This design was run with a modified .lib file in place of the original IHP SG13G2 PDK's. Gate delays, capacitances and power were changed (see the excerpt below), so these are not the results of the original IHP SG13G2. The PDK's .lef, .gds and wire RC files are unchanged.

### src/rtl/range_seq_pkg.sv
// Shared types and constants for the range-finder sequencer.
package range_seq_pkg;

  typedef enum logic [2:0] {
    IDLE  = 3'd0,
    ARM   = 3'd1,
    RUN   = 3'd2,
    DRAIN = 3'd3,
    HOLD  = 3'd4
  } state_t;

  localparam int WIDTH_DEF    = 10;
  localparam int CNT_W_DEF    = 8;
  localparam int DRAIN_CYCLES = 2;

endpackage

### src/rtl/range_sequencer.sv
// Frames fixed-length windows from a gappy sample stream, drives the range finder's go/finish/data
// pins and holds the captured range plus sticky error on a valid/ready result port.
module range_sequencer
  import range_seq_pkg::*;
#(
  parameter int WIDTH = WIDTH_DEF,
  parameter int CNT_W = CNT_W_DEF
) (
  input  logic             clock,
  input  logic             reset,
  input  logic             start,
  input  logic             continuous,
  input  logic             abort,
  input  logic [CNT_W-1:0] win_len,
  input  logic [WIDTH-1:0] sample_in,
  input  logic             sample_valid,
  output logic [WIDTH-1:0] rf_data,
  output logic             rf_go,
  output logic             rf_finish,
  input  logic [WIDTH-1:0] rf_range,
  input  logic             rf_error,
  output logic [WIDTH-1:0] result,
  output logic             result_error,
  output logic             result_valid,
  input  logic             result_ready,
  output logic             busy,
  output logic             drop
);

  state_t           state_q, state_d;
  logic [CNT_W-1:0] len_q, len_d;
  logic [CNT_W-1:0] cnt_q, cnt_d;
  logic [WIDTH-1:0] last_q, last_d;
  logic [WIDTH-1:0] rf_data_q, rf_data_d;
  logic             rf_go_q, rf_go_d;
  logic             rf_finish_q, rf_finish_d;
  logic [WIDTH-1:0] result_q, result_d;
  logic             result_error_q, result_error_d;
  logic             err_q, err_d;
  logic [1:0]       drain_q, drain_d;
  logic             drop_q, drop_d;
  logic             rearm;

  always_comb begin
    state_d        = state_q;
    len_d          = len_q;
    cnt_d          = cnt_q;
    last_d         = last_q;
    rf_data_d      = rf_data_q;
    rf_go_d        = 1'b0;
    rf_finish_d    = 1'b0;
    result_d       = result_q;
    result_error_d = result_error_q;
    err_d          = err_q;
    drain_d        = drain_q;
    rearm          = 1'b0;
    drop_d         = sample_valid && (state_q inside {IDLE, DRAIN, HOLD});

    // Finder is open from the go cycle through capture; any error in that span sticks.
    if (state_q inside {RUN, DRAIN}) begin
      err_d = err_q | rf_error;
    end

    if (abort) begin
      if (state_q == RUN) begin
        rf_finish_d = 1'b1;
        rf_data_d   = last_q;
      end
      state_d = IDLE;
    end else begin
      case (state_q)
        IDLE: begin
          rearm = start;
        end
        ARM: begin
          if (sample_valid) begin
            rf_go_d   = 1'b1;
            rf_data_d = sample_in;
            last_d    = sample_in;
            cnt_d     = CNT_W'(1);
            state_d   = RUN;
          end
        end
        RUN: begin
          // Repeating the last seen value during gaps leaves max-min unchanged.
          rf_data_d = sample_valid ? sample_in : last_q;
          if (sample_valid) begin
            last_d = sample_in;
            cnt_d  = cnt_q + CNT_W'(1);
            if (cnt_q == len_q - CNT_W'(1)) begin
              rf_finish_d = 1'b1;
              drain_d     = 2'd0;
              state_d     = DRAIN;
            end
          end
        end
        DRAIN: begin
          if (drain_q == 2'(DRAIN_CYCLES - 1)) begin
            result_d       = rf_range;
            result_error_d = err_q | rf_error;
            state_d        = HOLD;
          end else begin
            drain_d = drain_q + 2'd1;
          end
        end
        HOLD: begin
          if (result_ready) begin
            state_d = IDLE;
            rearm   = continuous;
          end
        end
        default: state_d = IDLE;
      endcase

      // Windows shorter than two samples never open the finder and report a zero range.
      if (rearm) begin
        len_d = win_len;
        if (win_len >= CNT_W'(2)) begin
          err_d   = 1'b0;
          state_d = ARM;
        end else begin
          result_d       = '0;
          result_error_d = 1'b0;
          state_d        = HOLD;
        end
      end
    end
  end

  always_ff @(posedge clock) begin
    if (reset) begin
      state_q        <= IDLE;
      len_q          <= '0;
      cnt_q          <= '0;
      last_q         <= '0;
      rf_data_q      <= '0;
      rf_go_q        <= 1'b0;
      rf_finish_q    <= 1'b0;
      result_q       <= '0;
      result_error_q <= 1'b0;
      err_q          <= 1'b0;
      drain_q        <= 2'd0;
      drop_q         <= 1'b0;
    end else begin
      state_q        <= state_d;
      len_q          <= len_d;
      cnt_q          <= cnt_d;
      last_q         <= last_d;
      rf_data_q      <= rf_data_d;
      rf_go_q        <= rf_go_d;
      rf_finish_q    <= rf_finish_d;
      result_q       <= result_d;
      result_error_q <= result_error_d;
      err_q          <= err_d;
      drain_q        <= drain_d;
      drop_q         <= drop_d;
    end
  end

  assign rf_data      = rf_data_q;
  assign rf_go        = rf_go_q;
  assign rf_finish    = rf_finish_q;
  assign result       = result_q;
  assign result_error = result_error_q;
  assign result_valid = (state_q == HOLD);
  assign busy         = (state_q != IDLE);
  assign drop         = drop_q;

endmodule
### config.mk
export PLATFORM = ihp-sg13g2
export DESIGN_NAME = range_sequencer
export DESIGN_NICKNAME = d
export VERILOG_FILES = /design/src/rtl/range_seq_pkg.sv /design/src/rtl/range_sequencer.sv
export SDC_FILE = /design/constraint.sdc
export NUM_CORES = 1
export LEC_CHECK = 0
export ABC_CLOCK_PERIOD_IN_PS = 2000
export BUFFER_PORTS_ARGS = -buffer_cell sg13g2_buf_4
export CELL_PAD_IN_SITES_DETAIL_PLACEMENT = 0
export CELL_PAD_IN_SITES_GLOBAL_PLACEMENT = 1
export CORE_AREA = 30 30 156 159
export DETAILED_ROUTE_END_ITERATION = 7
export DIE_AREA = 0 0 186 189
export LIB_FILES = /design/modified/sg13g2_stdcell_typ_1p20V_25C.lib
export PLACE_DENSITY_LB_ADDON = 0.15
export SETUP_SLACK_MARGIN = 0.05
export SKIP_LAST_GASP = 1
export SLEW_MARGIN = 0
export SYNTH_ARGS = -nofsm -noshare
export SYNTH_HDL_FRONTEND = slang
export SYNTH_SLANG_ARGS = --single-unit
### constraint.sdc
create_clock -name clock -period 2 [get_ports clock]
set_input_delay 0.2 -clock clock [delete_from_list [all_inputs] [get_ports clock]]
set_output_delay 0.2 -clock clock [all_outputs]
set_load 0.01 [all_outputs]
### ihp-sg13g2_excerpts/config.mk
# Excerpt of ihp-sg13g2/config.mk
# The design's config.mk overrides what is set with ?=.
export DONT_USE_CELLS += \
sg13g2_lgcp_1 \
sg13g2_sighold \
sg13g2_slgcp_1 \
sg13g2_dfrbp_2
export IO_PLACER_V ?= Metal2
export IO_PLACER_H ?= Metal3
export CORE_MARGIN ?= 17.5
export PLACE_DENSITY ?= 0.65
export MIN_ROUTING_LAYER    ?= Metal2
export MAX_ROUTING_LAYER    ?= Metal5
### ihp-sg13g2_excerpts/tech.lef
# Excerpt of ihp-sg13g2/lef/sg13g2_tech.lef
LAYER Metal2
  TYPE ROUTING ;
  DIRECTION VERTICAL ;
  PITCH 0.48 ;
  WIDTH 0.20 ;
END Metal2
LAYER Metal3
  TYPE ROUTING ;
  DIRECTION HORIZONTAL ;
  PITCH 0.42 ;
  WIDTH 0.20 ;
END Metal3
LAYER Metal4
  TYPE ROUTING ;
  DIRECTION VERTICAL ;
  PITCH 0.48 ;
  WIDTH 0.20 ;
END Metal4
LAYER Metal5
  TYPE ROUTING ;
  DIRECTION HORIZONTAL ;
  PITCH 0.42 ;
  WIDTH 0.20 ;
END Metal5
# Excerpt of ihp-sg13g2/lef/sg13g2_stdcell.lef
SITE CoreSite
  CLASS CORE ;
  SIZE 0.48 BY 3.78 ;
END CoreSite
### ihp-sg13g2_excerpts/setRC.tcl
# Excerpt of ihp-sg13g2/setRC.tcl
# kohm/um and pF/um, for estimates until the routed wires are extracted.
set_layer_rc -layer Metal2 -resistance 2.53519E-03 -capacitance 1.69121E-04
set_layer_rc -layer Metal3 -resistance 1.54329E-03 -capacitance 1.82832E-04
set_layer_rc -layer Metal4 -resistance 6.31424E-04 -capacitance 1.66454E-04
set_layer_rc -layer Metal5 -resistance 6.84051E-04 -capacitance 8.57431E-05
set_wire_rc -signal -resistance 2.07259E-03 -capacitance 1.73072E-04
set_wire_rc -clock -resistance 2.48603E-03 -capacitance 1.44812E-04
### ihp-sg13g2_excerpts/modified/cells.lib
/* Modified .lib (not the original IHP SG13G2 values) */
/* Excerpt of the modified library that the flow read. Cells: for some kinds of gate, the type with
   the most instances after synthesis of run 1. It also covers part of the worst setup path after
   synthesis of run 1. Delay tables are given for some arcs of that path, cut to the rows and
   columns near its slews and loads. Where several tables fit an arc's edges, the slowest sets its
   delay; tables that set no delay on this path are left out. The other tables are samples, cut to
   their first index points. Everything else is left out. */
/* /design/modified/sg13g2_stdcell_typ_1p20V_25C.lib (modified) */
library (sg13g2_stdcell_typ_1p20V_25C) {
  delay_model : table_lookup;
  capacitive_load_unit (1,pf);
  leakage_power_unit : "1pW";
  time_unit : "1ns";
  voltage_unit : "1V";
  nom_voltage : 1.2;
  power_lut_template (POWER_7x7ds1) {
    variable_1 : input_transition_time;
    variable_2 : total_output_net_capacitance;
  }
  lu_table_template (TIMING_DELAY_7x7ds1) {
    variable_1 : input_net_transition;
    variable_2 : total_output_net_capacitance;
  }
  power_lut_template (passive_POWER_7x1ds1) {
    variable_1 : input_transition_time;
  }
  cell (sg13g2_a21oi_1) {
    area : 9.072;
    cell_leakage_power : 60.6728;
    pin (Y) {
      direction : "output";
      function : "!((A1*A2)+B1)";
      internal_power () {
        related_pin : "B1";
        rise_power (POWER_7x7ds1) {
          index_1 ("0.0186, 0.0966");
          index_2 ("0.001, 0.0234, 0.039");
          values ( \
            "0.00205045, 0.00245955, 0.00242181", \
            "0.0019961, 0.00223201, 0.00227592" \
          );
        }
      }
    }
    pin (A1) {
      direction : "input";
      capacitance : 0.00343587;
      rise_capacitance : 0.00340395;
      fall_capacitance : 0.00346779;
    }
    pin (A2) {
      direction : "input";
      capacitance : 0.00347642;
      rise_capacitance : 0.00352923;
      fall_capacitance : 0.0034236;
    }
    pin (B1) {
      direction : "input";
      capacitance : 0.00328125;
      rise_capacitance : 0.00336163;
      fall_capacitance : 0.00320088;
    }
  }
  cell (sg13g2_a22oi_1) {
    area : 10.8486;
    pin (Y) {
      direction : "output";
      function : "!((A1*A2)+(B1*B2))";
      timing () {
        related_pin : "B2";
        timing_sense : negative_unate;
        timing_type : combinational;
        when : "(A1 * !A2)";
        cell_rise (TIMING_DELAY_7x7ds1) {
          index_1 ("0.0186, 0.0966");
          index_2 ("0.001, 0.0234");
          values ( \
            "0.080158, 0.297319", \
            "0.125818, 0.355311" \
          );
        }
      }
    }
    pin (A1) {
      direction : "input";
      capacitance : 0.00353812;
      rise_capacitance : 0.00351185;
      fall_capacitance : 0.00356438;
    }
    pin (A2) {
      direction : "input";
      capacitance : 0.00352909;
      rise_capacitance : 0.00358765;
      fall_capacitance : 0.00347054;
    }
    pin (B1) {
      direction : "input";
      capacitance : 0.00346317;
      rise_capacitance : 0.00361956;
      fall_capacitance : 0.0033068;
    }
    pin (B2) {
      direction : "input";
      capacitance : 0.00343754;
      rise_capacitance : 0.00350982;
      fall_capacitance : 0.00336528;
    }
  }
  cell (sg13g2_and2_1) {
    area : 9.072;
    cell_leakage_power : 94.9509;
    pin (X) {
      direction : "output";
      function : "(A*B)";
      timing () {
        related_pin : "A";
        timing_sense : positive_unate;
        timing_type : combinational;
        cell_fall (TIMING_DELAY_7x7ds1) {
          index_1 ("0.0186, 0.0966, 0.174");
          index_2 ("0.001, 0.0234");
          values ( \
            "0.0744223, 0.148233", \
            "0.118718, 0.194369", \
            "0.146326, 0.224092" \
          );
        }
      }
    }
    pin (A) {
      direction : "input";
      capacitance : 0.00244086;
      rise_capacitance : 0.0024426;
      fall_capacitance : 0.00243911;
    }
    pin (B) {
      direction : "input";
      capacitance : 0.00243468;
      rise_capacitance : 0.00248592;
      fall_capacitance : 0.00238343;
    }
  }
  cell (sg13g2_buf_1) {
    area : 7.2576;
    cell_leakage_power : 80.5314;
    pin (X) {
      direction : "output";
      function : "A";
      timing () {
        related_pin : "A";
        timing_sense : positive_unate;
        timing_type : combinational;
        cell_rise (TIMING_DELAY_7x7ds1) {
          index_1 ("0.0186, 0.0966, 0.174");
          index_2 ("0.001, 0.0234, 0.039");
          values ( \
            "0.0646112, 0.14991, 0.206558", \
            "0.107867, 0.193996, 0.250738", \
            "0.134924, 0.222013, 0.278646" \
          );
        }
      }
    }
    pin (A) {
      direction : "input";
      capacitance : 0.00215022;
      rise_capacitance : 0.00217809;
      fall_capacitance : 0.00212235;
    }
  }
  cell (sg13g2_dfrbpq_1) {
    area : 48.9888;
    cell_leakage_power : 336.941;
    pin (Q) {
      direction : "output";
      function : "IQ";
      timing () {
        related_pin : "CLK";
        timing_sense : non_unate;
        timing_type : rising_edge;
        cell_rise (TIMING_DELAY_7x7ds1) {
          index_1 ("0.0186, 0.0966");
          index_2 ("0.001, 0.0234, 0.039");
          values ( \
            "0.251662, 0.356705, 0.426444", \
            "0.312152, 0.41812, 0.488046" \
          );
        }
      }
    }
    pin (CLK) {
      direction : "input";
      capacitance : 0.00382216;
      rise_capacitance : 0.0040977;
      fall_capacitance : 0.00350069;
      internal_power () {
        rise_power (passive_POWER_7x1ds1) {
          index_1 ("0.0186, 0.0966");
          values ( \
            "0.0101631, 0.00980766" \
          );
        }
      }
    }
    pin (D) {
      direction : "input";
      capacitance : 0.00195908;
      rise_capacitance : 0.00194515;
      fall_capacitance : 0.00197301;
    }
    pin (RESET_B) {
      direction : "input";
      capacitance : 0.00701959;
      rise_capacitance : 0.00703329;
      fall_capacitance : 0.00700816;
    }
    ff (IQ,IQN) {
      clear : "RESET_B'";
      clocked_on : "CLK";
      next_state : "D";
    }
  }
  cell (sg13g2_inv_1) {
    area : 5.4432;
    cell_leakage_power : 51.0326;
    pin (Y) {
      direction : "output";
      function : "!(A)";
      timing () {
        related_pin : "A";
        timing_sense : negative_unate;
        timing_type : combinational;
        cell_rise (TIMING_DELAY_7x7ds1) {
          index_1 ("0.0186, 0.0966, 0.174");
          index_2 ("0.001, 0.0234, 0.039");
          values ( \
            "0.0296132, 0.122252, 0.184517", \
            "0.0573601, 0.183426, 0.248172", \
            "0.0712214, 0.231883, 0.304181" \
          );
        }
      }
    }
    pin (A) {
      direction : "input";
      capacitance : 0.00321154;
      rise_capacitance : 0.0032695;
      fall_capacitance : 0.0031536;
    }
  }
  cell (sg13g2_mux2_1) {
    area : 18.144;
    cell_leakage_power : 123.169;
    pin (X) {
      direction : "output";
      function : "(!S*A0)+(S*A1)";
      timing () {
        related_pin : "A0";
        timing_sense : positive_unate;
        timing_type : combinational;
        cell_fall (TIMING_DELAY_7x7ds1) {
          index_1 ("0.0186, 0.0966, 0.174");
          index_2 ("0.001, 0.0234");
          values ( \
            "0.15744, 0.278018", \
            "0.208628, 0.330972", \
            "0.247408, 0.373426" \
          );
        }
      }
      timing () {
        related_pin : "S";
        timing_sense : negative_unate;
        timing_type : combinational;
        when : "(A0 * !A1)";
        cell_fall (TIMING_DELAY_7x7ds1) {
          index_1 ("0.0966, 0.174, 0.3294, 0.6408");
          index_2 ("0.001, 0.0234");
          values ( \
            "0.278627, 0.385555", \
            "0.313091, 0.419828", \
            "0.362527, 0.469416", \
            "0.434836, 0.541764" \
          );
        }
      }
    }
    pin (A0) {
      direction : "input";
      capacitance : 0.0035591;
      rise_capacitance : 0.00361345;
      fall_capacitance : 0.00350474;
    }
    pin (A1) {
      direction : "input";
      capacitance : 0.0036923;
      rise_capacitance : 0.00374643;
      fall_capacitance : 0.00363817;
    }
    pin (S) {
      direction : "input";
      capacitance : 0.0064644;
      rise_capacitance : 0.00652364;
      fall_capacitance : 0.00640516;
    }
  }
  cell (sg13g2_nand2_1) {
    area : 7.2576;
    cell_leakage_power : 47.1224;
    pin (Y) {
      direction : "output";
      function : "!(A*B)";
      timing () {
        related_pin : "A";
        timing_sense : negative_unate;
        timing_type : combinational;
        cell_rise (TIMING_DELAY_7x7ds1) {
          index_1 ("0.0186, 0.0966");
          index_2 ("0.001, 0.0234");
          values ( \
            "0.0204462, 0.0781743", \
            "0.039335, 0.116562" \
          );
        }
      }
      internal_power () {
        related_pin : "B";
        rise_power (POWER_7x7ds1) {
          index_1 ("0.0186, 0.0966, 0.174");
          index_2 ("0.001, 0.0234, 0.039");
          values ( \
            "0.0017647, 0.00189817, 0.00187584", \
            "0.00162669, 0.00177502, 0.00177972", \
            "0.00173194, 0.00171923, 0.0017528" \
          );
        }
      }
    }
    pin (A) {
      direction : "input";
      capacitance : 0.00406916;
      rise_capacitance : 0.00412797;
      fall_capacitance : 0.00401035;
    }
    pin (B) {
      direction : "input";
      capacitance : 0.00419915;
      rise_capacitance : 0.0043654;
      fall_capacitance : 0.00403288;
    }
  }
  cell (sg13g2_nor2_1) {
    area : 7.2576;
    cell_leakage_power : 32.3402;
    pin (Y) {
      direction : "output";
      function : "!(A+B)";
      timing () {
        related_pin : "A";
        timing_sense : negative_unate;
        timing_type : combinational;
        cell_rise (TIMING_DELAY_7x7ds1) {
          index_1 ("0.0186, 0.0966, 0.174");
          index_2 ("0.001, 0.0234, 0.039");
          values ( \
            "0.0373336, 0.153896, 0.233799", \
            "0.0583934, 0.181596, 0.261768", \
            "0.0698365, 0.205764, 0.286959" \
          );
        }
      }
    }
    pin (A) {
      direction : "input";
      capacitance : 0.00377044;
      rise_capacitance : 0.0037351;
      fall_capacitance : 0.00380578;
    }
    pin (B) {
      direction : "input";
      capacitance : 0.00361963;
      rise_capacitance : 0.00371103;
      fall_capacitance : 0.00352822;
    }
  }
  cell (sg13g2_o21ai_1) {
    area : 9.072;
    cell_leakage_power : 77.2504;
    pin (Y) {
      direction : "output";
      function : "!((A1+A2)*B1)";
      timing () {
        related_pin : "A1";
        timing_sense : negative_unate;
        timing_type : combinational;
        cell_rise (TIMING_DELAY_7x7ds1) {
          index_1 ("0.0186, 0.0966");
          index_2 ("0.001, 0.0234");
          values ( \
            "0.108283, 0.362276", \
            "0.154464, 0.414772" \
          );
        }
      }
    }
    pin (A1) {
      direction : "input";
      capacitance : 0.00340527;
      rise_capacitance : 0.00349882;
      fall_capacitance : 0.00331171;
    }
    pin (A2) {
      direction : "input";
      capacitance : 0.00337401;
      rise_capacitance : 0.00356282;
      fall_capacitance : 0.0031852;
    }
    pin (B1) {
      direction : "input";
      capacitance : 0.00324173;
      rise_capacitance : 0.00333262;
      fall_capacitance : 0.00315084;
    }
  }
  cell (sg13g2_or2_1) {
    area : 9.072;
    cell_leakage_power : 44.809;
    pin (X) {
      direction : "output";
      function : "(A+B)";
      timing () {
        related_pin : "A";
        timing_sense : positive_unate;
        timing_type : combinational;
        cell_rise (TIMING_DELAY_7x7ds1) {
          index_1 ("0.0186, 0.0966, 0.174");
          index_2 ("0.001, 0.0234");
          values ( \
            "0.0704584, 0.152926", \
            "0.116913, 0.200035", \
            "0.146871, 0.23108" \
          );
        }
      }
    }
    pin (A) {
      direction : "input";
      capacitance : 0.00306125;
      rise_capacitance : 0.00304953;
      fall_capacitance : 0.00307296;
    }
    pin (B) {
      direction : "input";
      capacitance : 0.00284843;
      rise_capacitance : 0.00291271;
      fall_capacitance : 0.00278413;
    }
  }
  cell (sg13g2_tiehi) {
    area : 7.2576;
    cell_leakage_power : 40.0656;
    pin (L_HI) {
      direction : "output";
      function : "1";
    }
  }
  cell (sg13g2_xor2_1) {
    area : 14.5152;
    cell_leakage_power : 79.4713;
    pin (X) {
      direction : "output";
      function : "(A^B)";
      timing () {
        related_pin : "A";
        timing_sense : positive_unate;
        timing_type : combinational;
        when : "!B";
        cell_rise (TIMING_DELAY_7x7ds1) {
          index_1 ("0.0186, 0.0966");
          index_2 ("0.001, 0.0234");
          values ( \
            "0.107035, 0.306404", \
            "0.161966, 0.360325" \
          );
        }
      }
    }
    pin (A) {
      direction : "input";
      capacitance : 0.00551546;
      rise_capacitance : 0.0055811;
      fall_capacitance : 0.0054498;
    }
    pin (B) {
      direction : "input";
      capacitance : 0.00493019;
      rise_capacitance : 0.0050081;
      fall_capacitance : 0.00485227;
    }
  }
}
Results with the modified .lib:
Cells and area after synthesis of run 1, for the excerpt's cell types
cells by type
  cell              count  area (µm²)
  dfrbpq_1          56     2743.4
  nand2_1           38     275.8
  nor2_1            33     239.5
  a21oi_1           31     281.2
  and2_1            15     136.1
  mux2_1            13     235.9
  buf_1             10     72.6
  inv_1             10     54.4
  xor2_1            9      130.6
  o21ai_1           6      54.4
  a22oi_1           4      43.4
  or2_1             3      27.2
  tiehi             1      7.3
  other types (19)  103    1148.5
  all cells         332    5450.3

Slew, load and delay along the worst setup path after synthesis of run 1
OpenSTA, ideal clock, no wires.

launch
  path type = register to register
  launch clock arrival = 0.0000 ns

arcs
  cell      pins      edge in and out  slew at the input (ns)  fanout  load (pF)  cell delay (ns)
  dfrbpq_1  CLK -> Q  rise -> rise     0.0000                  2       0.0112     0.2848
  xor2_1    A -> X    rise -> rise     0.0904                  2       0.0102     0.2392
  mux2_1    S -> X    rise -> fall     0.1714                  1       0.0035     0.3238
  mux2_1    A0 -> X   fall -> fall     0.0600                  2       0.0065     0.2144
  and2_1    A -> X    fall -> fall     0.0740                  1       0.0034     0.1138
  a22oi_1   B2 -> Y   fall -> rise     0.0325                  2       0.0100     0.1765
  mux2_1    S -> X    rise -> fall     0.2076                  1       0.0020     0.3284

end of the path
  arrival time = 1.6809 ns
  data required time = 1.7913 ns
  path slack = 0.1104 ns

Results with the modified .lib:
==> impl_metrics.env, run 1 <==
export IMPL_outcome="finished, final reports clean"
export IMPL_synth_top_area_cell="dfrbpq_1"
export IMPL_avgSynthCellArea_sq_um=16.42
export IMPL_dpl_cell_count=476
export IMPL_min_to="drop$_SDFF_PP0_"
export IMPL_dr_pass1_iters=4
export IMPL_grt_util_all_layers_pct=4.606
export IMPL_clk_pin_slew_ns=0.08
export IMPL_leakage_nw=395.8
export IMPL_chipWidth_microns=186
export IMPL_fin_crit_ns=1.993
export IMPL_rsz0062_at_grt="yes"
export IMPL_antennaDiodeCount=0
export IMPL_worstRegToRegCells=8
export IMPL_timing_rr_end="state_q[0]$_SDFFE_PP0P_"
export IMPL_initial_core_util_pct=33.72
export IMPL_die_area_sq_um=35150
export IMPL_wl_metal2_microns=6289
export IMPL_ios=62
export IMPL_sequentialPowerShare_pct=69.2
export IMPL_critPathLaunchType="flip-flop"
export IMPL_finClkSkew_ns=0.01279
export IMPL_grt_ovfl_total=0
export IMPL_stdcell_count=506
export IMPL_synth_cell_types=32
export IMPL_port_buffers=61
export IMPL_wirelength_microns=11870
export IMPL_post_route_cells_drive_above_1_share_pct=19.57
export IMPL_ff2ff_setup_slack_ns=0.007
export IMPL_synth_top_area_share_pct=50.33
export IMPL_p_clk_share_pct=19.0
export IMPL_fmax_ghz=0.5017
export IMPL_dpl_worst_slack_ns=0.01594
export IMPL_core_sq_um=16160
export IMPL_yosysMostFrequentCell="dfrbpq_1"
export IMPL_post_route_period_util_pct=99.65
export IMPL_p_comb_share_pct=11.8
export IMPL_cp_required_ns=2.06
export IMPL_fanout_violations=0
export IMPL_timing_rr_start="len_q[0]$_SDFFE_PP0P_"
export IMPL_crit_fanout=3
export IMPL_tightest_slew_ns=0.4098
export IMPL_synth_area_leaders="dfrbpq_1 (50%), a21oi_1 (5.2%), nand2_1 (5.1%)"
export IMPL_yosysWarnings=1
export IMPL_powerDensity_nw_per_um2=283.6
export IMPL_slew_violations=0
export IMPL_cts_sinks=56
export IMPL_grt_max_degree=9
export IMPL_cts_path_max_buffers=2
export IMPL_synth_top_cells_by_count="dfrbpq_1 (56), nand2_1 (38), nor2_1 (33), a21oi_1 (31), nor2b_1 (20)"
export IMPL_fin_util_pct=45.33
export IMPL_worstHoldPathType="input pin to flip-flop"
export IMPL_drc=0
export IMPL_timing_hold_violations_final=0
export IMPL_cts_buffers=9
export IMPL_cp_arrival_ns=2.05
export IMPL_ir_drop_uv=9826
export IMPL_p_sw_share_pct=21.48
export IMPL_cap_violations=0
export IMPL_via_per_inst=5.289
export IMPL_taps=0
export IMPL_finalSetupViolations=0
export IMPL_grt_pass1_wl_microns=18520
export IMPL_hold_buffers=0
export IMPL_path_class="flip-flop to flip-flop"
export IMPL_die_y_microns=189
export IMPL_area_growth_syn_to_layout_pct=34.42
export IMPL_grt_pass1_vias=2849
export IMPL_insertion_delay_ns=0.33
export IMPL_ys_seq_area_share_pct=50.33
export IMPL_dp_hpwl_microns=9430
export IMPL_dr_wl_metal3_microns=5491
export IMPL_root_buffer="buf_4"
export IMPL_ys_ff_latch=56
export IMPL_slew_headroom_pct=83.66
export IMPL_wire_per_inst_microns=23.46
export IMPL_ys_flop_type="dfrbpq_1"
export IMPL_holdPathStages=2
export IMPL_htree_levels=3
export IMPL_end_kind="flip-flop"
export IMPL_cts_tree="done"
export IMPL_hp_start="reset"
export IMPL_place_congestion=0.5189
export IMPL_synthesis_instances=332
export IMPL_via_count=2676
export IMPL_drt_iter0_drc=72
export IMPL_setup_ws_ns=0.006912
export IMPL_final_antenna_net_count=0
export IMPL_grt_antenna_before_repair=0
export IMPL_p_switching_mw=0.4464
export IMPL_wl_metal4_microns=92
export IMPL_syn_area_sq_um=5450
export IMPL_row_count=34
export IMPL_nets=544
export IMPL_p_int_mw=1.631
-- final cells by class --
cell class / instances / area (sq um)
Clock buffer: 9 / 130.6
Multi-Input combinational cell: 245 / 2469
Sequential cell: 56 / 2762
Fill cell: 1033 / 8836
Inverter: 10 / 54.43
Tie cell: 56 / 406.4
Timing Repair Buffer: 130 / 1504
-- routing by layer --
metal	GRT usage, %	vias to the layer above	part of all wire [%]
Metal4	0	0	0.77
Metal3	7.619	18	46
Metal5	0	-	0
Metal1	-	1473	-
Metal2	11.12	1185	53
-- critical path, stage by stage, from the launching register on --
cell	delay (ns)
dfrbpq_2	0.35
nor4_2	0.18
buf_1	0.16
and4_1	0.22
a221oi_1	0.07
buf_2	0.16
nor4_2	0.09
a22oi_1	0.20
a221oi_1	0.31
-- cells by family (layout without fill, tap and decap cells) --
group,Yosys count,after routing,share of synthesized area (%)
and+or+nand+nor,162,162,25.97
AOI/OAI and AO/OA,56,56,10.95
DFF,56,56,50.33
buffers and inverters,30,149,4.561
xor gates and xnor gates,14,14,3.728
muxes,13,13,4.328
other,1,56,0.1332
-- per-stage QoR --
step                hold slack [ns]    TNS, ns  cell area, sq um  power, mW
global placement             0.4377  -0.001288              6964      1.700
global route                0.07551    -0.3274              7327      2.169
finish                       0.1034          0              7327      2.078
detailed placement           0.4384          0              6964      1.702
floorplan                    0.3569          0              5850      1.599
CTS                         0.08866          0              7145      2.091
-- sequential cells by signal (all words and copies together) (netlist names), 2 cells and up --
register	flops
cnt_q	8
drain_q	2
last_q	10
len_q	8
result	10
rf_data	10
state_q	3
-- timing repair --
item                                    CTS  global route
gates cloned                              0             0
pin swaps                                 3            14
gates resized for setup                   4            16
endpoints found under the setup margin   15            36
hold endpoints to repair                  0             0
setup buffers                             6            15
-- power groups by stage --
stage | Combinational, mW | Clock, mW | Sequential, mW
2_1_floorplan | 0.132 | 0 | 1.47
4_1_cts | 0.236 | 0.420 | 1.44
5_1_grt | 0.276 | 0.457 | 1.44
6_report | 0.245 | 0.396 | 1.44
3_3_place_gp | 0.233 | 0 | 1.47
3_5_place_dp | 0.234 | 0 | 1.47
-- worst max-delay path by stage --
stage	slack (ns)	endpoint	start	cells past startpoint
global route	-0.10	drain_q[0]$_SDFFE_PP0P_	len_q[0]$_SDFFE_PP0P_	8
finish	0.007	state_q[0]$_SDFFE_PP0P_	len_q[0]$_SDFFE_PP0P_	8
floorplan	0.11	state_q[2]$_SDFFE_PP0P_	cnt_q[7]$_SDFFE_PP0P_	6
detailed placement	0.02	result[3]$_SDFFE_PP0N_	state_q[1]$_SDFFE_PP0P_	8
CTS	0.05	state_q[0]$_SDFFE_PP0P_	len_q[3]$_SDFFE_PP0P_	7
global placement	-0.001	result[3]$_SDFFE_PP0N_	state_q[1]$_SDFFE_PP0P_	8
-- layout by cell type, fill, tap and decap left out, drive strengths merged, types with 10 or more instances in the layout --
cell | synthesis | layout
and2 | 15 | 15
a21oi | 32 | 32
nor2b | 20 | 20
buf | 20 | 139
dfrbpq | 56 | 56
nor3 | 15 | 15
inv | 10 | 10
mux2 | 13 | 13
nor2 | 33 | 33
nand2b | 14 | 14
a221oi | 14 | 14
tiehi | 1 | 56
nand2 | 38 | 38
Note: power is estimated with default switching activity, not from simulation.
==> inputs of run 2 (changes only) <==
ABC_AREA = 1   (was unset)
CORE_AREA = 30 30 159 162   (was 30 30 156 159)
DIE_AREA = 0 0 189 192   (was 0 0 186 189)
Results with the modified .lib:
==> run 2 against run 1 <==
  * Critical path depth is 4 higher
  * Setup slack better by 0.24 ns
  * Non-clock buffer count shrank 34
  * Flip-flop and latch count unchanged
  * Sequential power increased by 3%
  * Register-to-register slack better by 0.24 ns
  * Area after synthesis grew 4.1%
  * Utilization is 1.5 points lower
  * Cell count increased by 10%
  * Critical path type unchanged
==> impl_metrics.env, run 2 <==
export IMPL_fin_tns_setup_ns=0
export IMPL_cp_arrival_ns=1.89
export IMPL_drt_iter0_drc=84
export IMPL_grt_antenna_before_repair=0
export IMPL_fin_crit_ns=1.749
export IMPL_grt_util_all_layers_pct=4.702
export IMPL_wire_per_inst_microns=22.33
export IMPL_finClkSkew_ns=0.006932
export IMPL_cts_tree="done"
export IMPL_cpPeakStageDelay_ns=0.37
export IMPL_routed_top_layer="Metal4"
export IMPL_ios=62
export IMPL_slew_violations=0
export IMPL_synth_top_cells_by_count="nor2_1 (93), dfrbpq_1 (56), nand2_1 (46), o21ai_1 (40), a21oi_1 (39)"
export IMPL_timing_rr_end="state_q[2]$_SDFFE_PP0P_"
export IMPL_fillers=1067
export IMPL_fmax_ghz=0.5719
export IMPL_die_area_sq_um=36290
export IMPL_synth_top_area_share_pct=48.35
export IMPL_slew_headroom_pct=87.71
export IMPL_holdPathStages=3
export IMPL_critPathLaunchType="flip-flop"
export IMPL_cp_depth=12
export IMPL_dr_pass1_iters=4
export IMPL_via_count=2868
export IMPL_synth_top_area_cell="dfrbpq_1"
export IMPL_drc=0
export IMPL_dr_wl_metal3_microns=5533
export IMPL_ys_flop_type="dfrbpq_1"
export IMPL_row_count=34
export IMPL_post_route_period_util_pct=87.43
export IMPL_timing_rr_start="len_q[0]$_SDFFE_PP0P_"
export IMPL_power_mw=2.264
export IMPL_cts_sinks=56
export IMPL_chipWidth_microns=189
export IMPL_hold_buffers=0
export IMPL_regArea_sq_um=2756
export IMPL_ir_drop_uv=4600
export IMPL_htree_levels=3
export IMPL_post_route_cells_drive_above_1_share_pct=18.67
export IMPL_cap_violations=0
export IMPL_end_kind="flip-flop"
export IMPL_finalSetupViolations=0
export IMPL_stdcell_count=557
export IMPL_hp_start="rf_range[7]"
export IMPL_syn_area_sq_um=5674
export IMPL_yosysWarnings=1
export IMPL_taps=0
export IMPL_dpl_cell_count=544
export IMPL_worstRegToRegCells=12
export IMPL_root_buffer="buf_4"
export IMPL_leakage_nw=410.5
export IMPL_synthesis_instances=412
export IMPL_synth_area_leaders="dfrbpq_1 (48%), nor2_1 (12%), o21ai_1 (6.4%)"
export IMPL_wirelength_microns=12440
export IMPL_tightest_slew_ns=0.3081
export IMPL_grt_pass1_vias=3032
export IMPL_path_delay_family="simple AND/OR/NAND/NOR gates"
export IMPL_synth_cell_types=22
export IMPL_wl_metal2_microns=6753
export IMPL_core_sq_um=16530
export IMPL_ys_ff_latch=56
export IMPL_outcome="finished, final reports clean"
export IMPL_yosysMostFrequentCell="nor2_1"
export IMPL_multi_input_area_sq_um=2596
export IMPL_ff2ff_setup_slack_ns=0.25
export IMPL_powerDensity_nw_per_um2=312.3
export IMPL_ys_seq_area_share_pct=48.35
export IMPL_crit_path_cell_trace="nor3_2 > nand3_1 > nor2_2 > nand2_1 > nand3_1 > nor2b_1 > nand2_1 > nand2_1 > inv_1 > nor2b_1 > nor2_1 > nor2_1"
export IMPL_min_to="result[7]$_SDFFE_PP0N_"
export IMPL_antennaDiodeCount=0
export IMPL_crit_fanout=5
export IMPL_timing_hold_violations_final=0
export IMPL_cts_buffers=9
export IMPL_wl_metal4_microns=150
export IMPL_layout_common_cells="nor2_1 (91), buf_4 (72), tiehi (56)"
export IMPL_grt_max_degree=9
export IMPL_final_common_cell="nor2_1"
export IMPL_rsz0062_at_grt="yes"
export IMPL_place_congestion=0.5083
export IMPL_cp_required_ns=2.14
export IMPL_cp_slowest_cell="dfrbpq_2"
export IMPL_dpl_worst_slack_ns=0.06150
export IMPL_worstHoldPathType="input pin to flip-flop"
export IMPL_nets=595
export IMPL_path_buf_inv=1
export IMPL_clk_pin_slew_ns=0.08
export IMPL_final_antenna_net_count=0
export IMPL_holdWs_ns=0.07343
export IMPL_path_class="flip-flop to flip-flop"
export IMPL_setup_ws_ns=0.2514
export IMPL_area_growth_syn_to_layout_pct=27.76
export IMPL_via_per_inst=5.149
export IMPL_cts_path_max_buffers=2
export IMPL_die_y_microns=192
export IMPL_initial_core_util_pct=34.32
export IMPL_port_buffers=61
export IMPL_insertion_delay_ns=0.33
export IMPL_grt_ovfl_total=0
export IMPL_avgSynthCellArea_sq_um=13.77
export IMPL_grt_pass1_wl_microns=19370
export IMPL_dp_hpwl_microns=10380
export IMPL_crit_top_cell="nand2_1"
export IMPL_fanout_violations=0
run 2: through the flow:
stage	area, sq um	util (%)
floorplan	6073	-
global placement	7022	42.47
detailed placement	7022	42.47
CTS	7165	43.34
global route	7249	43.84
finish	7249	43.84
run 2: repair_timing:
| item | 4_1_cts | 5_1_grt |
|---|---|---|
| setup buffers | 0 | 4 |
| pin swaps | 0 | 3 |
| gates cloned | 0 | 0 |
| gates resized for setup | 3 | 17 |
| endpoints found under the setup margin | 4 | 34 |
run 2: worst reg2reg max path: cells and delay by family, from the launching register on:
family,cells,stage delay [ns]
buffers and inverters,1,0.08
flip-flops,1,0.37
AND/OR/NAND/NOR,11,1.12
run 2: area by class of cell:
cell class | count | share of cell area, %
flip-flops and latches | 56 | 38.02
multi-input cells | 305 | 35.82
repair buffers | 96 | 16.05
tie cells | 56 | 5.607
inverters | 35 | 2.703
clock buffers | 9 | 1.802
run 2: logic make-up (layout without fill, tap and decap cells):
group	count (synthesis)	count (layout)	synth area share, %
flip-flops	56	56	48.35
AND/OR/NAND/NOR	224	224	32.01
XOR/XNOR	1	1	0.2558
buffers and inverters	50	140	6.396
AO/OA/AOI/OAI	80	80	12.86
other	1	56	0.1279
run 2: power by group:
| part | internal [mW] | switching [mW] |
|---|---|---|
| Clock | 0.110 | 0.288 |
| Sequential | 1.46 | 0.0327 |
| Combinational | 0.127 | 0.245 |
| Total | 1.70 | 0.566 |
run 2: how the worst max path moves through the flow:
| stage | startpoint | endpoint | slack [ns] |
|---|---|---|---|
| 2_1_floorplan | state_q[1]$_SDFFE_PP0P_ | drain_q[0]$_SDFFE_PP0P_ | 0.33 |
| 3_3_place_gp | state_q[1]$_SDFFE_PP0P_ | rf_data[6]$_SDFFE_PP0P_ | 0.12 |
| 3_5_place_dp | state_q[1]$_SDFFE_PP0P_ | rf_data[7]$_SDFFE_PP0P_ | 0.06 |
| 4_1_cts | len_q[1]$_SDFFE_PP0P_ | state_q[0]$_SDFFE_PP0P_ | 0.08 |
| 5_1_grt | len_q[2]$_SDFFE_PP0P_ | state_q[0]$_SDFFE_PP0P_ | 0.05 |
| 6_report | len_q[0]$_SDFFE_PP0P_ | state_q[2]$_SDFFE_PP0P_ | 0.25 |
run 2: per-layer routing:
| metal | vias up | GRT usage (%) |
|---|---|---|
| Metal1 | 1621 | - |
| Metal2 | 1228 | 11.92 |
| Metal3 | 19 | 7.419 |
| Metal4 | 0 | 0 |
| Metal5 | - | 0 |
==> inputs of run 3 (changes only) <==
PLACE_DENSITY_LB_ADDON = 0.1   (was 0.15)
Results with the modified .lib:
==> run 3 against run 2 <==
  * Largest cell class unchanged
  * Die area unchanged
  * Register-to-register slack lost 0.05 ns
  * Critical path depth decreased by 5
  * Via count up 1.1%
  * Maximum frequency is 2.7% lower
  * Cell count unchanged
  * Clock-buffer cell count unchanged
  * Global-route usage is essentially flat
  * Clock power is essentially flat
  * Routed wire length shrank 1.1%
  * Combinational power decreased by 1%
==> impl_metrics.env, run 3 (synthesis results as in run 2) <==
export IMPL_initial_core_util_pct=34.32
export IMPL_wire_per_inst_microns=22.08
export IMPL_grt_pass1_wl_microns=19550
export IMPL_root_buffer="buf_4"
export IMPL_timing_rr_start="state_q[2]$_SDFFE_PP0P_"
export IMPL_place_congestion=0.5179
export IMPL_post_route_cells_drive_above_1_share_pct=17.24
export IMPL_fin_area_sq_um=7216
export IMPL_dr_pass1_iters=4
export IMPL_cp_slowest_cell="dfrbpq_2"
export IMPL_timing_hold_violations_final=0
export IMPL_finClkSkew_ns=0.004784
export IMPL_final_antenna_net_count=0
export IMPL_cts_sinks=56
export IMPL_ff2ff_setup_slack_ns=0.20
export IMPL_drt_iter0_drc=84
export IMPL_core_sq_um=16530
export IMPL_antennaDiodeCount=0
export IMPL_outcome="finished, final reports clean"
export IMPL_cts_tree="done"
export IMPL_grt_util_all_layers_pct=4.751
export IMPL_drc=0
export IMPL_ios=62
export IMPL_fmax_ghz=0.5565
export IMPL_path_delay_family="compound AO/OA/AOI/OAI gates"
export IMPL_power_mw=2.253
export IMPL_min_to="result[0]$_SDFFE_PP0N_"
export IMPL_setup_ws_ns=0.2029
export IMPL_nets=595
export IMPL_timing_rr_end="len_q[1]$_SDFFE_PP0P_"
export IMPL_finalSetupViolations=0
export IMPL_area_growth_syn_to_layout_pct=27.18
export IMPL_taps=0
export IMPL_hold_buffers=0
export IMPL_grt_ovfl_total=0
export IMPL_row_count=34
export IMPL_final_common_cell="nor2_1"
export IMPL_hp_start="rf_range[0]"
export IMPL_fin_crit_ns=1.797
export IMPL_crit_path_cell_trace="inv_2 > nand2_2 > o21ai_1 > nand2_2 > buf_1 > o21ai_1 > a21oi_1"
export IMPL_end_kind="flip-flop"
export IMPL_critPathLaunchType="flip-flop"
export IMPL_port_buffers=61
export IMPL_wirelength_microns=12300
export IMPL_slew_violations=0
export IMPL_placed_cell_area_sq_um=7038
export IMPL_fanout_violations=0
export IMPL_worstHoldPathType="input pin to flip-flop"
export IMPL_tightest_slew_ns=0.3633
export IMPL_cp_required_ns=2.11
export IMPL_slew_headroom_pct=85.51
export IMPL_worstRegToRegCells=7
export IMPL_cts_buffers=9
export IMPL_crit_fanout=8
export IMPL_post_route_period_util_pct=89.85
export IMPL_grt_pass1_vias=3064
export IMPL_dpl_worst_slack_ns=0.1031
export IMPL_via_count=2899
export IMPL_via_per_inst=5.205
export IMPL_ir_drop_uv=2340
export IMPL_fin_tns_setup_ns=0
export IMPL_dp_hpwl_microns=10370
export IMPL_chipWidth_microns=189
export IMPL_insertion_delay_ns=0.32
export IMPL_path_buf_inv=2
export IMPL_powerDensity_nw_per_um2=312.2
export IMPL_grt_max_degree=9
export IMPL_cp_arrival_ns=1.91
export IMPL_layout_common_cells="nor2_1 (92), buf_4 (70), tiehi (56)"
export IMPL_cap_violations=0
export IMPL_holdPathStages=3
export IMPL_cpPeakStageDelay_ns=0.37
export IMPL_htree_levels=3
export IMPL_rsz0062_at_grt="yes"
export IMPL_die_y_microns=192
export IMPL_die_area_sq_um=36290
export IMPL_path_class="flip-flop to flip-flop"
export IMPL_clk_pin_slew_ns=0.08
export IMPL_grt_antenna_before_repair=0
export IMPL_cts_path_max_buffers=2
export IMPL_leakage_nw=411.4
## run 3: where the power goes
| part | switching (mW) | internal [mW] | total (mW) |
|---|---|---|---|
| Clock | 0.285 | 0.110 | 0.395 |
| Combinational | 0.243 | 0.125 | 0.368 |
| Sequential | 0.0305 | 1.46 | 1.49 |
| Total | 0.559 | 1.69 | 2.25 |
## run 3: cell type report
| class | count | area [sq um] |
|---|---|---|
| timing repair buffer | 96 | 1167 |
| clock buffer | 9 | 130.6 |
| inverter | 35 | 199.6 |
| sequential | 56 | 2749 |
| multi-input combinational | 305 | 2564 |
| tie | 56 | 406.4 |
| fill | 1082 | 9317 |
## run 3: tightest hold or removal path: stages
cell and delay [ns]:
buf_4 0.07, nor2_1 0.05, nor3_1 0.04
## run 3: routing by layer
metal   vias to the layer above  global-route usage, %  wire [microns]
Metal4                        0                      0              63
Metal2                     1254                  11.24            6510
Metal5                        -                      0               0
Metal3                       20                  8.109            5726
Metal1                     1625                      -               -
## run 3: what timing repair did
item,4_1_cts,5_1_grt
gates resized for setup,0,8
setup endpoints to repair,0,45
setup buffers,0,4
## run 3: worst max path at each step
| stage | to | cells past startpoint | startpoint |
|---|---|---|---|
| 2_1_floorplan | drain_q[0]$_SDFFE_PP0P_ | 11 | state_q[1]$_SDFFE_PP0P_ |
| 3_3_place_gp | len_q[1]$_SDFFE_PP0P_ | 7 | state_q[2]$_SDFFE_PP0P_ |
| 3_5_place_dp | len_q[1]$_SDFFE_PP0P_ | 7 | state_q[2]$_SDFFE_PP0P_ |
| 4_1_cts | len_q[1]$_SDFFE_PP0P_ | 7 | state_q[2]$_SDFFE_PP0P_ |
| 5_1_grt | len_q[1]$_SDFFE_PP0P_ | 8 | state_q[2]$_SDFFE_PP0P_ |
| 6_report | len_q[1]$_SDFFE_PP0P_ | 7 | state_q[2]$_SDFFE_PP0P_ |
## run 3: per-stage QoR
step	hold WS (ns)	util [%]	cells
floorplan	0.3369	-	467
global placement	0.4327	42.57	544
detailed placement	0.4307	42.57	544
CTS	0.06459	43.36	553
global route	0.05868	43.65	557
finish	0.08489	43.65	557
